**src/rtl/dual_phase_counter_if.sv**
```systemverilog
// Bus bundle for dual_phase_counter: control/limit inputs and counter/status outputs.
// Handshake: start is a single-cycle request with no acknowledge. It is honoured
// on the edge where it is sampled high, unless reset is low on that edge. pause
// and load_w are levels and are sampled on every edge.
interface dual_phase_counter_if #(
  parameter int WIDTH = 4,
  parameter int SUM_W = WIDTH + 1
);
  logic             start;
  logic             pause;
  logic [WIDTH-1:0] lim_a;
  logic [WIDTH-1:0] lim_b;
  logic             load_w;
  logic [SUM_W-1:0] q;
  logic [WIDTH-1:0] cnt_a;
  logic [WIDTH-1:0] cnt_b;
  logic [1:0]       state;
  logic             busy;
  logic             done;

  modport master (
    output start, pause, lim_a, lim_b, load_w,
    input  q, cnt_a, cnt_b, state, busy, done
  );

  modport slave (
    input  start, pause, lim_a, lim_b, load_w,
    output q, cnt_a, cnt_b, state, busy, done
  );
endinterface

```
**src/rtl/dual_phase_counter.sv**
```systemverilog
// Two-counter sequencer. A and B count together until B reaches its limit.
// A then counts alone until it reaches its own limit, and the block stops.
// q holds a registered full-width a+b snapshot that is taken on load_w.
module dual_phase_counter #(
  parameter int WIDTH = 4,
  parameter int SUM_W = WIDTH + 1
) (
  input logic                 clk,
  input logic                 reset,
  dual_phase_counter_if.slave bus
);

  typedef enum logic [1:0] {
    IDLE     = 2'd0,
    TOGETHER = 2'd1,
    CNT1     = 2'd2,
    STOP     = 2'd3
  } state_t;

  state_t           state_q, state_d;
  logic [WIDTH-1:0] cnt_a_q, cnt_a_d;
  logic [WIDTH-1:0] cnt_b_q, cnt_b_d;
  logic [WIDTH-1:0] lim_a_q, lim_a_d;
  logic [WIDTH-1:0] lim_b_q, lim_b_d;
  logic [SUM_W-1:0] q_q, q_d;

  // State, counters, latched limits and the sum register; reset clears everything.
  always_ff @(posedge clk) begin
    if (!reset) begin
      state_q <= IDLE;
      cnt_a_q <= '0;
      cnt_b_q <= '0;
      lim_a_q <= '0;
      lim_b_q <= '0;
      q_q     <= '0;
    end else begin
      state_q <= state_d;
      cnt_a_q <= cnt_a_d;
      cnt_b_q <= cnt_b_d;
      lim_a_q <= lim_a_d;
      lim_b_q <= lim_b_d;
      q_q     <= q_d;
    end
  end

  // Next-state logic. start beats pause, and pause beats a normal step.
  // The sum load is independent of the FSM.
  always_comb begin
    state_d = state_q;
    cnt_a_d = cnt_a_q;
    cnt_b_d = cnt_b_q;
    lim_a_d = lim_a_q;
    lim_b_d = lim_b_q;
    q_d     = q_q;

    // The sum uses the counter values from before the edge, even when start clears them.
    if (bus.load_w) begin
      q_d = SUM_W'(cnt_a_q) + SUM_W'(cnt_b_q);
    end

    if (bus.start) begin
      cnt_a_d = '0;
      cnt_b_d = '0;
      lim_a_d = bus.lim_a;
      lim_b_d = bus.lim_b;
      state_d = TOGETHER;
    end else if (!bus.pause) begin
      case (state_q)
        IDLE: state_d = IDLE;
        TOGETHER: begin
          // A always advances here and may wrap when lim_b is all ones.
          cnt_a_d = cnt_a_q + 1'b1;
          if (cnt_b_q == lim_b_q) begin
            state_d = CNT1;
          end else begin
            cnt_b_d = cnt_b_q + 1'b1;
          end
        end
        CNT1: begin
          // >= terminates even when A entered this phase already past its limit.
          if (cnt_a_q >= lim_a_q) begin
            state_d = STOP;
          end else begin
            cnt_a_d = cnt_a_q + 1'b1;
          end
        end
        STOP:    state_d = STOP;
        default: state_d = IDLE;
      endcase
    end
  end

  assign bus.q     = q_q;
  assign bus.cnt_a = cnt_a_q;
  assign bus.cnt_b = cnt_b_q;
  assign bus.state = state_q;
  assign bus.busy  = (state_q == TOGETHER) || (state_q == CNT1);
  assign bus.done  = (state_q == STOP);

endmodule

```
**src/flat_wrapper.sv**
```systemverilog
// flat-port wrapper written by rule: the top's interface ports become plain ports
module dual_phase_counter_flat 
#(
  parameter int WIDTH = 4,
  parameter int SUM_W = WIDTH + 1
)
  (clk, reset, bus_start, bus_pause, bus_lim_a, bus_lim_b, bus_load_w, bus_q, bus_cnt_a, bus_cnt_b, bus_state, bus_busy, bus_done);
  dual_phase_counter_if #(.WIDTH(WIDTH), .SUM_W(SUM_W)) bus_i ();
  input logic clk;
  input logic reset;
  input wire logic [$bits(bus_i.start)-1:0] bus_start;
  input wire logic [$bits(bus_i.pause)-1:0] bus_pause;
  input wire logic [$bits(bus_i.lim_a)-1:0] bus_lim_a;
  input wire logic [$bits(bus_i.lim_b)-1:0] bus_lim_b;
  input wire logic [$bits(bus_i.load_w)-1:0] bus_load_w;
  output wire logic [$bits(bus_i.q)-1:0] bus_q;
  output wire logic [$bits(bus_i.cnt_a)-1:0] bus_cnt_a;
  output wire logic [$bits(bus_i.cnt_b)-1:0] bus_cnt_b;
  output wire logic [$bits(bus_i.state)-1:0] bus_state;
  output wire logic [$bits(bus_i.busy)-1:0] bus_busy;
  output wire logic [$bits(bus_i.done)-1:0] bus_done;
  assign bus_i.start = bus_start;
  assign bus_i.pause = bus_pause;
  assign bus_i.lim_a = bus_lim_a;
  assign bus_i.lim_b = bus_lim_b;
  assign bus_i.load_w = bus_load_w;
  assign bus_q = bus_i.q;
  assign bus_cnt_a = bus_i.cnt_a;
  assign bus_cnt_b = bus_i.cnt_b;
  assign bus_state = bus_i.state;
  assign bus_busy = bus_i.busy;
  assign bus_done = bus_i.done;
  dual_phase_counter #(.WIDTH(WIDTH), .SUM_W(SUM_W)) u_core (.clk(clk), .reset(reset), .bus(bus_i));
endmodule
```
**config.mk**
```make
export PLATFORM = asap7
export DESIGN_NAME = dual_phase_counter_flat
export DESIGN_NICKNAME = d
export VERILOG_FILES = /design/src/rtl/dual_phase_counter_if.sv /design/src/rtl/dual_phase_counter.sv /design/src/flat_wrapper.sv
export SDC_FILE = /design/constraint.sdc
export NUM_CORES = 1
export LEC_CHECK = 0
export BUFFER_PORTS_ARGS = -buffer_cell BUFx2_ASAP7_75t_R
export CAP_MARGIN = 15
export CELL_PAD_IN_SITES_DETAIL_PLACEMENT = 1
export CELL_PAD_IN_SITES_GLOBAL_PLACEMENT = 2
export CORE_ASPECT_RATIO = 1.2
export CORE_MARGIN = 1
export CORE_UTILIZATION = 34
export CORNER = WC
export CTS_CLUSTER_DIAMETER = 50
export DETAILED_ROUTE_END_ITERATION = 7
export PLACE_DENSITY = 0.78
export SLEW_MARGIN = 20
export SYNTH_ARGS = -nofsm -noshare
export SYNTH_HDL_FRONTEND = slang
export SYNTH_SLANG_ARGS = --single-unit
export TNS_END_PERCENT = 10
```
**constraint.sdc**
```tcl
# times in ps, capacitances in fF
create_clock -name clk -period 450 [get_ports clk]
set_input_delay 90 -clock clk [delete_from_list [all_inputs] [get_ports clk]]
set_output_delay 90 -clock clk [all_outputs]
set_load 10 [all_outputs]
```
# After elaboration in Yosys (flattened, before gate mapping)
# Cells that the tools add are included.
[totals]
mem_count = 0
reg_bits = 23
out_inout_bits = 17
latchBits = 0
rom_bits = 0
ram_bits = 0
inputBits = 13
elab_cells = 39
[op_classes]
n_mux = 7
div = 0
reduce_logical = 8
n_mul = 0
add_sub_neg = 3
n_lt_le_gt_ge = 1
shift = 0
eq_ne = 10
bitwise = 3
[ops]
columns = ["op", "count"]
rows = [
  ["$reduce_and A3 Y1", 4],
  ["$add A4 B1 Y4 const B", 2],
  ["$pmux W2 S4", 1],
  ["$pmux W4 S2", 1],
  ["$ne A3 B2 Y1 const B", 2],
  ["$add A4 B4 Y5", 1],
  ["$eq A2 B2 Y1 const B", 2],
  ["$eq A4 B4 Y1", 1],
  ["$ge A4 B4 Y1", 1],
  ["$mux W2", 2],
  ["$mux W4", 1],
  ["$ne A2 B1 Y1 const B", 2],
  ["$ne A2 B2 Y1 const B", 2],
  ["$not A1 Y1", 3],
  ["$eq A2 B1 Y1 const B", 1],
  ["$logic_not A2 Y1", 1],
  ["$mux W1", 2],
  ["$reduce_bool A2 Y1", 1],
  ["$reduce_or A2 Y1", 1],
  ["$logic_or A1 B1 Y1", 1],
]

# Depth between registers and ports, before layout
# Gate-level depths: netlist of run 1.
[depth]
depth_word = 5
ltp_mapped = 10
depth_no_buf = 8

# Worst setup path before layout of run 1
# OpenSTA, ideal clock, no wires.
[synth_timing]
path_type = "reg-to-reg"
from = "register u_core.cnt_a_q[1], in the netlist u_core.bus.cnt_a[1]"
to = "register u_core.q_q[3], in the netlist u_core.bus.q[3]"
period_less_slack_ps = 538.6
setup_time_ps = 27.6
t_arrival_ps = 511.0
path_slack_ps = -88.6
required_ps = 422.4
stages_incl_launch_ff = 10
path_buffers = 1
path_cell_list = "DFFHQNx1 > INVx1 > FAx1 > INVx1 > FAx1 > INVx1 > FAx1 > NAND2x1 > OA211x2 > BUFx2"
[synth_between]
elab_chain_cells = 1
[synth_lines]
columns = ["element", "line_no", "rtl"]
rows = [
  ["from (decl)", "dual_phase_counter.sv:21", "logic [WIDTH-1:0] cnt_a_q, cnt_a_d;"],
  ["from (signal assigned)", "dual_phase_counter.sv:38", "cnt_a_q <= cnt_a_d;"],
  ["$add A4 B4 Y5", "dual_phase_counter.sv:58", "q_d = SUM_W'(cnt_a_q) + SUM_W'(cnt_b_q);"],
  ["to (signal assigned)", "dual_phase_counter.sv:42", "q_q <= q_d;"],
  ["to (decl)", "dual_phase_counter.sv:25", "logic [SUM_W-1:0] q_q, q_d;"],
]
# No other way between the ends.
# A chain may end at the register's enable or synchronous reset.

# Worst setup path after layout of run 1
[layout_timing]
from = "register u_core.cnt_a_q[0], in the netlist u_core.bus.cnt_a[0]"
to = "register u_core.q_q[3], in the netlist u_core.bus.q[3]"
# Same word-level chain as after synthesis.

==> results of run 1 <==
==> synth_stat cells <==
master / count / area (um^2)
AOI22x1_ASAP7_75t_R: 1 / 0.1458
OA211x2_ASAP7_75t_R: 16 / 1.866
DFFHQNx1_ASAP7_75t_R: 23 / 6.707
OR5x2_ASAP7_75t_R: 1 / 0.1312
NAND2x1_ASAP7_75t_R: 16 / 1.400
AO32x2_ASAP7_75t_R: 1 / 0.1312
BUFx6f_ASAP7_75t_R: 1 / 0.1458
OR4x1_ASAP7_75t_R: 1 / 0.1021
AND3x2_ASAP7_75t_R: 1 / 0.1021
OR3x1_ASAP7_75t_R: 1 / 0.08748
OR4x2_ASAP7_75t_R: 1 / 0.1166
BUFx2_ASAP7_75t_R: 17 / 1.239
XNOR2x1_ASAP7_75t_R: 2 / 0.3499
AO21x2_ASAP7_75t_R: 1 / 0.1021
INVx1_ASAP7_75t_R: 20 / 0.8748
NOR2x1_ASAP7_75t_R: 5 / 0.4374
AND4x1_ASAP7_75t_R: 2 / 0.2041
INVx2_ASAP7_75t_R: 3 / 0.1750
NAND2x2_ASAP7_75t_R: 2 / 0.2916
AO21x1_ASAP7_75t_R: 6 / 0.5249
INVx3_ASAP7_75t_R: 1 / 0.07290
OA21x2_ASAP7_75t_R: 2 / 0.2041
AND3x1_ASAP7_75t_R: 5 / 0.4374
XOR2x2_ASAP7_75t_R: 6 / 0.9623
OR2x2_ASAP7_75t_R: 1 / 0.08748
OR5x1_ASAP7_75t_R: 1 / 0.1166
XNOR2x2_ASAP7_75t_R: 1 / 0.1604
AND2x2_ASAP7_75t_R: 7 / 0.6124
FAx1_ASAP7_75t_R: 3 / 0.6124
==> layout make-up <==
cell class / count / area [um^2]
Sequential cell: 23 / 6.707
Multi-Input combinational cell: 83 / 9.185
Timing Repair Buffer: 32 / 2.333
Inverter: 24 / 1.181
Fill cell: 348 / 30.62
Clock buffer: 4 / 0.2916
Tap cell: 58 / 1.691
==> worst paths after layout <==
kind                                          start             endpoint  slack, ps  cells past startpoint
worst max-delay path            u_core.bus.cnt_a[0]      u_core.bus.q[3]         17                      8
worst min-delay path                   bus_lim_a[0]    u_core.lim_a_q[0]         56                      2
worst max register to register  u_core.bus.cnt_a[0]      u_core.bus.q[3]         17                      8
worst min register to register  u_core.bus.cnt_b[2]  u_core.bus.cnt_b[2]        111                      2
==> sequential cells by signal, indices dropped and copies added (netlist names) <==
| signal | count |
|---|---|
| u_core.bus.cnt_a | 4 |
| u_core.bus.cnt_b | 4 |
| u_core.bus.q | 5 |
| u_core.bus.state | 2 |
| u_core.lim_a_q | 4 |
| u_core.lim_b_q | 4 |
==> power breakdown <==
part	internal (W)	leakage [nW]	switching [W]	total [W]
clock	0.00000707	3.77	0.0000142	0.0000213
combinational	0.00000830	195	0.0000104	0.0000189
sequential	0.0000494	62.2	0.00000175	0.0000512
==> logic make-up after synthesis <==
logic type	count (synthesis)
flops	23
xor+xnor	9
simple gates	44
buf+inv	42
compound gates	27
fa+ha+maj	3
==> worst reg2reg max path: stages (launching register included) <==
cell and delay (ps):
DFFHQNx1_ASAP7_75t_R 111, NOR2x1_ASAP7_75t_R 39, FAx1_ASAP7_75t_R 41, INVx1_ASAP7_75t_R 27
FAx1_ASAP7_75t_R 33, INVx1_ASAP7_75t_R 27, FAx1_ASAP7_75t_R 71, NAND2x1_ASAP7_75t_R 24
OA211x2_ASAP7_75t_R 41
==> metal layers <==
metal | share of wire | up-vias | GRT usage | wire length, um
M7 | 0 | - | 0 | 0
M1 | - | 495 | - | -
M5 | 0.068 | 0 | 0.03054 | 22
M2 | 0.41 | 637 | 0.09186 | 134
M3 | 0.46 | 45 | 0.09527 | 149
M6 | 0 | 0 | 0 | 0
M4 | 0.050 | 18 | 0.01255 | 16
==> stage by stage <==
step                      hold slack (ps)  std cells  total power [W]
after global placement              112.7        220       0.00007197
after global routing                50.07        224       0.00009419
after detailed placement            112.0        220       0.00007223
after floorplan                     105.6        148       0.00006998
after CTS                           54.78        224       0.00009213
final                               56.48        224       0.00009139
==> run metrics, run 1 <==
cell area after synthesis=18.40 um^2; Crit path arrival time=486 ps; share of synthesized cell area in and, or, nand and nor gates=0.2242; maximum number of pins on one net before global-route repair=18; number of sinks handled by clock tree synthesis=23; length of the first detailed-routing pass in iterations=2; min cycle time layout=433.0 ps; Clock transition at path regs=60 ps; overflow left after global routing=0; number of vias after detailed routing=1195; maximum resistive drop on vdd=0.0007872 V; Port Buf Inserts=29; die span in x=~8.7 um; most common cell after layout, fill and taps aside=BUFx2_ASAP7_75t_R; Die Outline Area=slightly below 90 um^2; Die Ht=10.06 um; ratio of total power to cell area=4273 mW/mm^2; Iteration-0 DRC Markers=21; synthesized instance count=around 150; hold_buf cts=0; sequential element share of the synthesized area=0.3645; post-layout worst setup margin=17.00 ps; leading cell types in the layout, fill and taps excluded=36 x BUFx2_ASAP7_75t_R, 23 x DFFHQNx1_ASAP7_75t_R, 18 x INVx1_ASAP7_75t_R, 16 x NAND2x1_ASAP7_75t_R, 16 x OA211x2_ASAP7_75t_R; DR vias/cell=~5.3; placed standard-cell area=21.10 um^2; final max-slew violation count=0; post-layout instance area=21.39 um^2; most frequent CP cell=FAx1_ASAP7_75t_R; root buffer cell=BUFx2_ASAP7_75t_R; hpwl dp=271.1 um; slowest stage delay, CP=111 ps; setup-violating endpoint count in the final report=0; endpoint kind of the worst setup timing path=register; Post-CTS Resized=0; number of distinct standard cells referenced by the synthesized netlist=29; share of cells above drive strength 1=0.4940; Final Core Density=0.4113; pre-CTS setup slack=22.68 ps; crit-path cells=NOR2x1, FAx1, INVx1, FAx1, INVx1, FAx1, NAND2x1, OA211x2; Startpoint Class=register; run status=complete, no violations; postcts setup bufs=0; TritonCTS clock tree=done; main combinational cell family by area after synthesis=simple AND/OR/NAND/NOR gates; weighted congestion at the end of routability-driven global placement=0.4823; number of nets at the end of the flow=183; Worst-Margin Slew=129.4 ps; vias in the first global route=1250; complex-gate fraction of the synthesized area=0.1616; maximum clock skew at final layout=6.117 ps; average detailed-routed wire length per instance=approximately 1.4 um; antenna fix cells=0; Syn Area/Cell=0.1243 um^2; Total Routing Usage GR=0.04704; number of H-tree branching levels=1; headroom to the max-slew limit=0.5956; area share of fa/ha/maj cells after synthesis=0.03328; clock latency on the worst-skew pair=72 ps; synth warn=1; Tcrit/Tclk final=0.9622; FF+latch count, synth=23; synthesized netlist net count=164; kind of cell adding the most delay to the critical path=adder cells; setup repair after global routing missed its margin=no; number of primary I/O pins=30; area of the core=52.01 um^2; WL final=323 um; xor/xnor share of the synthesized area=0.08003; leakage=261.4 nW; required arrival time at the worst endpoint=503 ps; setup total negative slack=0 ps; Row Count=29; residual antenna-violating net count after detailed routing=0; critical setup path kind=reg2reg; total buffers and inverters traversed by the critical path=2; hold violation count in the final report=0; wire length of the first global-routing pass=523 um; Fmax achieved=around 2300 MHz; critical-path cell with the highest stage delay=DFFHQNx1_ASAP7_75t_R; area growth from synthesis to layout=16.24%; maximum fanout count along the critical path=4; initial core utilization=0.3538; Hold WC Path Type=in2reg; number of design rule violations left after detail routing=0; Max-Cap Viols=0; number of clock buffers inserted by TritonCTS=3; maximum number of buffers from clock root to sink=2
Power figures use the tool's default switching activity.
==> run 2: changes to the inputs <==
--- a/config.mk
+++ b/config.mk
@@ -15,8 +15,9 @@
 export CORNER = WC
 export CTS_CLUSTER_DIAMETER = 50
 export DETAILED_ROUTE_END_ITERATION = 7
+export MAX_ROUTING_LAYER = M5
 export PLACE_DENSITY = 0.78
-export SLEW_MARGIN = 20
+export SLEW_MARGIN = 30
 export SYNTH_ARGS = -nofsm -noshare
 export SYNTH_HDL_FRONTEND = slang
 export SYNTH_SLANG_ARGS = --single-unit
==> run metrics, run 2 (synthesis gave the netlist of run 1 again) <==
routed length on M2=137 um (+2.2%); endpoint kind of the worst setup timing path=register; Port Buf Inserts=29 (unchanged); hold violation count in the final report=0 (unchanged); number of nets at the end of the flow=183 (unchanged); PnR Total Power=0.00009138 W (about the same); most frequent CP cell=FAx1_ASAP7_75t_R; leakage=261.4 nW (unchanged); initial core utilization=0.3538 (unchanged); die span in x=8.715 um (unchanged); setup repair after global routing missed its margin=no; run status=complete, no violations; hold_buf cts=0 (unchanged); weighted congestion at the end of routability-driven global placement=0.5168 (+7.2%); area growth from synthesis to layout=16.24% (unchanged); sum of M3 wire segment lengths after detailed routing=151 um (+1.3%); required arrival time at the worst endpoint=503 ps (about the same); Iteration-0 DRC Markers=18 (-14%); number of clock buffers inserted by TritonCTS=3 (unchanged); Die Outline Area=87.66 um^2 (unchanged); post-layout worst setup margin=18.31 ps (+1.304 ps); postcts setup bufs=0 (unchanged); Die Ht=10.06 um (unchanged); length of the first detailed-routing pass in iterations=2 (unchanged); share of cells above drive strength 1=0.4940 (unchanged); root buffer cell=BUFx2_ASAP7_75t_R; number of H-tree branching levels=1 (unchanged); critical setup path kind=reg2reg; Tcrit/Tclk final=0.9593 (-0.002897); Final Core Density=0.4113 (unchanged); TritonCTS clock tree=done; maximum number of pins on one net before global-route repair=18 (unchanged); final max-slew violation count=0 (unchanged); slowest stage delay, CP=111 ps (about the same); maximum fanout count along the critical path=4 (unchanged); start of the worst register-to-register path=u_core.bus.cnt_a[0]; number of flip-flops under the largest register name=5 (unchanged); leading cell types in the layout, fill and taps excluded=36 x BUFx2_ASAP7_75t_R, 23 x DFFHQNx1_ASAP7_75t_R, 18 x INVx1_ASAP7_75t_R, 16 x NAND2x1_ASAP7_75t_R, 16 x OA211x2_ASAP7_75t_R; critical-path cell with the highest stage delay=DFFHQNx1_ASAP7_75t_R; headroom to the max-slew limit=0.5985 (+0.002921); Startpoint Class=register; number of vias after detailed routing=1197 (+0.17%); DR vias/cell=5.344 (+0.17%); Max-Cap Viols=0 (unchanged); crit path launch=u_core.bus.cnt_a[0]; pre-CTS setup slack=22.64 ps (-0.04160 ps); Clock transition at path regs=60 ps (about the same); average detailed-routed wire length per instance=1.442 um (unchanged); number of sinks handled by clock tree synthesis=23 (unchanged); residual antenna-violating net count after detailed routing=0 (unchanged); vias in the first global route=1244 (-0.48%); min cycle time layout=431.7 ps (-1.304 ps); hpwl dp=271.1 um (unchanged); overflow left after global routing=0 (unchanged); crit-path cells=NOR2x1, FAx1, INVx1, FAx1, INVx1, FAx1, NAND2x1, OA211x2; area of the core=52.01 um^2 (unchanged); Fmax achieved=2316 MHz (+0.30%); top sig layer=M5; most common cell after layout, fill and taps aside=BUFx2_ASAP7_75t_R; maximum resistive drop on vdd=0.0007907 V (+0.45%); origin of the worst min-delay path=bus_lim_b[2]; Crit path arrival time=485 ps (about the same); setup-violating endpoint count in the final report=0 (unchanged); ratio of total power to cell area=4272 mW/mm^2 (about the same); Post-CTS Resized=0 (unchanged); number of primary I/O pins=30 (unchanged); maximum number of buffers from clock root to sink=2 (unchanged); Row Count=29 (unchanged); clock latency on the worst-skew pair=72 ps (about the same); Total Routing Usage GR=0.06133 (+0.01429); WL M4=14 um (-13%); antenna fix cells=0 (unchanged); Worst-Margin Slew=128.5 ps (-0.9345 ps); maximum clock skew at final layout=6.298 ps (+0.1810 ps); number of design rule violations left after detail routing=0 (unchanged); wire length of the first global-routing pass=524 um (+0.19%); WL final=323 um (unchanged); Hold WC Path Type=in2reg
-- run 2: cell counts in the layout (fill, tap and decap cells not counted) --
Identical to the previous run, type by type.
-- run 2: per-layer routing --
metal,vias to the layer above,global-route usage
M2,640,0.09353
M3,44,0.09673
M4,18,0.01115
M5,0,0.02857
M1,495,-
M7,-,-
M6,0,-
-- run 2: stage by stage --
| stage | std cells | setup TNS [ps] | instance area [um^2] | hold slack (ps) |
|---|---|---|---|---|
| 2_1_floorplan | 148 | -23.08 | 18.46 | 105.6 |
| 3_3_place_gp | 220 | 0 | 21.10 | 112.7 |
| 3_5_place_dp | 220 | 0 | 21.10 | 112.0 |
| 4_1_cts | 224 | 0 | 21.39 | 54.77 |
| 5_1_grt | 224 | 0 | 21.39 | 50.10 |
| 6_report | 224 | 0 | 21.39 | 56.82 |
-- run 2: final cells by class --
cell class / instances / area (um^2)
fillers: 348 / 30.62
flip-flops and latches: 23 / 6.707
repair buffers: 32 / 2.333
multi-input cells: 83 / 9.185
clock buffers: 4 / 0.2916
well taps: 58 / 1.691
inverters: 24 / 1.181
-- run 2: final timing paths --
kind,to,slack [ps],cells after the start
max,u_core.bus.q[3],18,8
min,u_core.lim_b_q[2],57,2
min reg2reg,u_core.bus.cnt_b[2],111,2
max reg2reg,u_core.bus.q[3],18,8
-- run 2: power breakdown --
part           leakage (nW)  total [W]  switching, W  internal [W]
Sequential             62.2  0.0000512    0.00000175     0.0000494
Combinational           195  0.0000189     0.0000104    0.00000830
Clock                  3.77  0.0000213     0.0000142    0.00000707
Total                   261  0.0000914     0.0000263     0.0000648
-- run 2: critical path: cells and delay by family (launching register included) --
kind | cells | cell delay [ps]
adders and majority gates | 3 | 144
and+or+nand+nor | 2 | 63
buffers and inverters | 2 | 54
AOI/OAI and AO/OA | 1 | 41
DFF | 1 | 111
==> run 3: changes to the inputs <==
==> constraint.sdc (replaced) <==
# times in ps, capacitances in fF
create_clock -name clk -period 415 [get_ports clk]
set_input_delay 83 -clock clk [delete_from_list [all_inputs] [get_ports clk]]
set_output_delay 83 -clock clk [all_outputs]
set_load 10 [all_outputs]
==> run metrics, run 3 (synthesis gave the netlist of run 1 again) <==
number of primary I/O pins=30 (unchanged); WL final=370 um (+15%); maximum clock skew at final layout=8.464 ps (+2.166 ps); Total Routing Usage GR=0.07253 (+0.01120); final max-slew violation count=0 (unchanged); post-layout worst setup margin=-16.88 ps (-35.18 ps); Iteration-0 DRC Markers=14 (-4); clock latency on the worst-skew pair=74 ps (+2 ps); Tcrit/Tclk final=1.041 (+0.08135); hold violation count in the final report=0 (unchanged); Max-Cap Viols=0 (unchanged); area growth from synthesis to layout=20.68%; wire length of the first global-routing pass=619 um (+18%); vias in the first global route=1383 (+11%); cell count after placement=229 (+4.1%); Clock transition at path regs=64 ps (+3 ps); Crit path arrival time=492 ps (+8 ps); critical setup path kind=reg2reg; number of clock buffers inserted by TritonCTS=3 (unchanged); violated checks=setup timing; Finished Layout Cells=234 (+4.5%); crit-path cells=BUFx2, OA211x2, OR5x1, AO32x2, NAND2x2, AND3x2; min cycle time layout=431.9 ps (+0.1843 ps); critical-path cell with the highest stage delay=DFFHQNx1_ASAP7_75t_R; headroom to the max-slew limit=0.6538 (+0.05530); die span in x=8.715 um (unchanged); required arrival time at the worst endpoint=476 ps (-27 ps); Hold WC Path Type=in2reg; hpwl dp=306.8 um (+13%); ratio of total power to cell area=4539 mW/mm^2 (+6.2%); antenna fix cells=0 (unchanged); number of design rule violations left after detail routing=0 (unchanged); TritonCTS clock tree=done; DR vias/cell=5.368 (+0.44%); slowest stage delay, CP=101 ps (-10 ps); maximum number of buffers from clock root to sink=2 (unchanged); length of the first detailed-routing pass in iterations=2 (unchanged); setup-violating endpoint count in the final report=5 (+5); average detailed-routed wire length per instance=1.581 um (+9.7%); number of vias after detailed routing=1256 (+4.9%); Die Ht=10.06 um (unchanged); Port Buf Inserts=29 (unchanged); Row Count=29 (unchanged); number of sinks handled by clock tree synthesis=23 (unchanged); setup repair after global routing missed its margin=yes; Worst Hold Margin=47.16 ps (-9.664 ps); maximum resistive drop on vdd=0.0009247 V (+17%); leakage=278.7 nW (+6.6%); number of flip-flops under the largest register name=5 (unchanged); number of H-tree branching levels=1 (unchanged); area of the core=52.01 um^2 (unchanged); run status=finished with violations; Worst-Margin Slew=110.8 ps (-17.69 ps); share of cells above drive strength 1=0.5227 (+0.02875); overflow left after global routing=0 (unchanged); most common cell after layout, fill and taps aside=BUFx2_ASAP7_75t_R; weighted congestion at the end of routability-driven global placement=0.5191 (+0.45%); maximum number of pins on one net before global-route repair=18 (unchanged); endpoint kind of the worst setup timing path=register; residual antenna-violating net count after detailed routing=0 (unchanged); Startpoint Class=register; maximum fanout count along the critical path=5 (+1); initial core utilization=0.3538 (unchanged); Die Outline Area=87.66 um^2 (unchanged); leading cell types in the layout, fill and taps excluded=44 x BUFx2_ASAP7_75t_R, 23 x DFFHQNx1_ASAP7_75t_R, 18 x INVx1_ASAP7_75t_R, 16 x NAND2x1_ASAP7_75t_R, 16 x OA211x2_ASAP7_75t_R; root buffer cell=BUFx2_ASAP7_75t_R; Fmax achieved=2315 MHz (about the same); number of nets at the end of the flow=193 (+5.5%)
==> run 3: cell count changes in the layout (fill, tap and decap cells not counted) <==
cell,before,now
BUFx2_ASAP7_75t_R,36,44
BUFx3_ASAP7_75t_R,0,1
BUFx6f_ASAP7_75t_R,0,1
==> run 3: path summary, 6_finish.rpt <==
check	slack (ps)	startpoint	to	depth (start not counted)
setup / recovery	-17	u_core.bus.cnt_a[0]	u_core.bus.cnt_a[2]	6
hold / removal	47	bus_lim_a[0]	u_core.lim_a_q[0]	2
setup reg to reg	-17	u_core.bus.cnt_a[0]	u_core.bus.cnt_a[2]	6
hold reg to reg	112	u_core.bus.cnt_b[2]	u_core.bus.cnt_b[2]	2
==> run 3: timing repair <==
action / 4_1_cts / 5_1_grt
pin swaps: 2 / 1
gates cloned: 0 / 0
setup endpoints to repair: 1 / 10
hold buffers: 0 / 0
resized for setup: 0 / 1
setup buffers: 1 / 0
==> run 3: metal layers <==
metal | track usage | routed length (um) | vias to the layer above
M1 | - | - | 515
M2 | 0.1085 | 136 | 682
M3 | 0.1204 | 197 | 41
M4 | 0.01394 | 17 | 18
M5 | 0.02759 | 18 | 0
M6 | - | 0 | 0
M7 | - | 0 | -
==> run 3: through the flow <==
step | util | setup TNS (ps) | power [W] | setup slack (ps) | instance area (um^2)
2_1_floorplan | - | -133.3 | 0.00007586 | -56.77 | 18.46
3_3_place_gp | 0.4197 | -5.491 | 0.00007912 | -5.491 | 21.83
3_5_place_dp | 0.4197 | -17.08 | 0.00007958 | -17.08 | 21.83
4_1_cts | 0.4267 | -48.45 | 0.0001014 | -20.29 | 22.19
5_1_grt | 0.4270 | -126.4 | 0.0001039 | -32.20 | 22.21
6_report | 0.4270 | -38.70 | 0.0001008 | -16.88 | 22.21
==> run 3: worst max-delay path: cells and delay by family (launching register included) <==
kind,cells,cell delay [ps]
compound gates,2,133
simple gates,3,142
buf+inv,1,42
flops,1,101
==> run 3: power breakdown <==
group / internal, W / switching (W) / total (W)
Sequential: 0.0000536 / 0.00000170 / 0.0000553
Clock: 0.00000767 / 0.0000157 / 0.0000234
Combinational: 0.00000994 / 0.0000119 / 0.0000221
==> run 3: area by class of cell <==
| class | count | area, um^2 |
|---|---|---|
| Inverter | 24 | 1.181 |
| Tap cell | 58 | 1.691 |
| Multi-Input combinational cell | 83 | 9.185 |
| Sequential cell | 23 | 6.707 |
| Fill cell | 346 | 29.80 |
| Clock buffer | 4 | 0.2916 |
| Timing Repair Buffer | 42 | 3.149 |
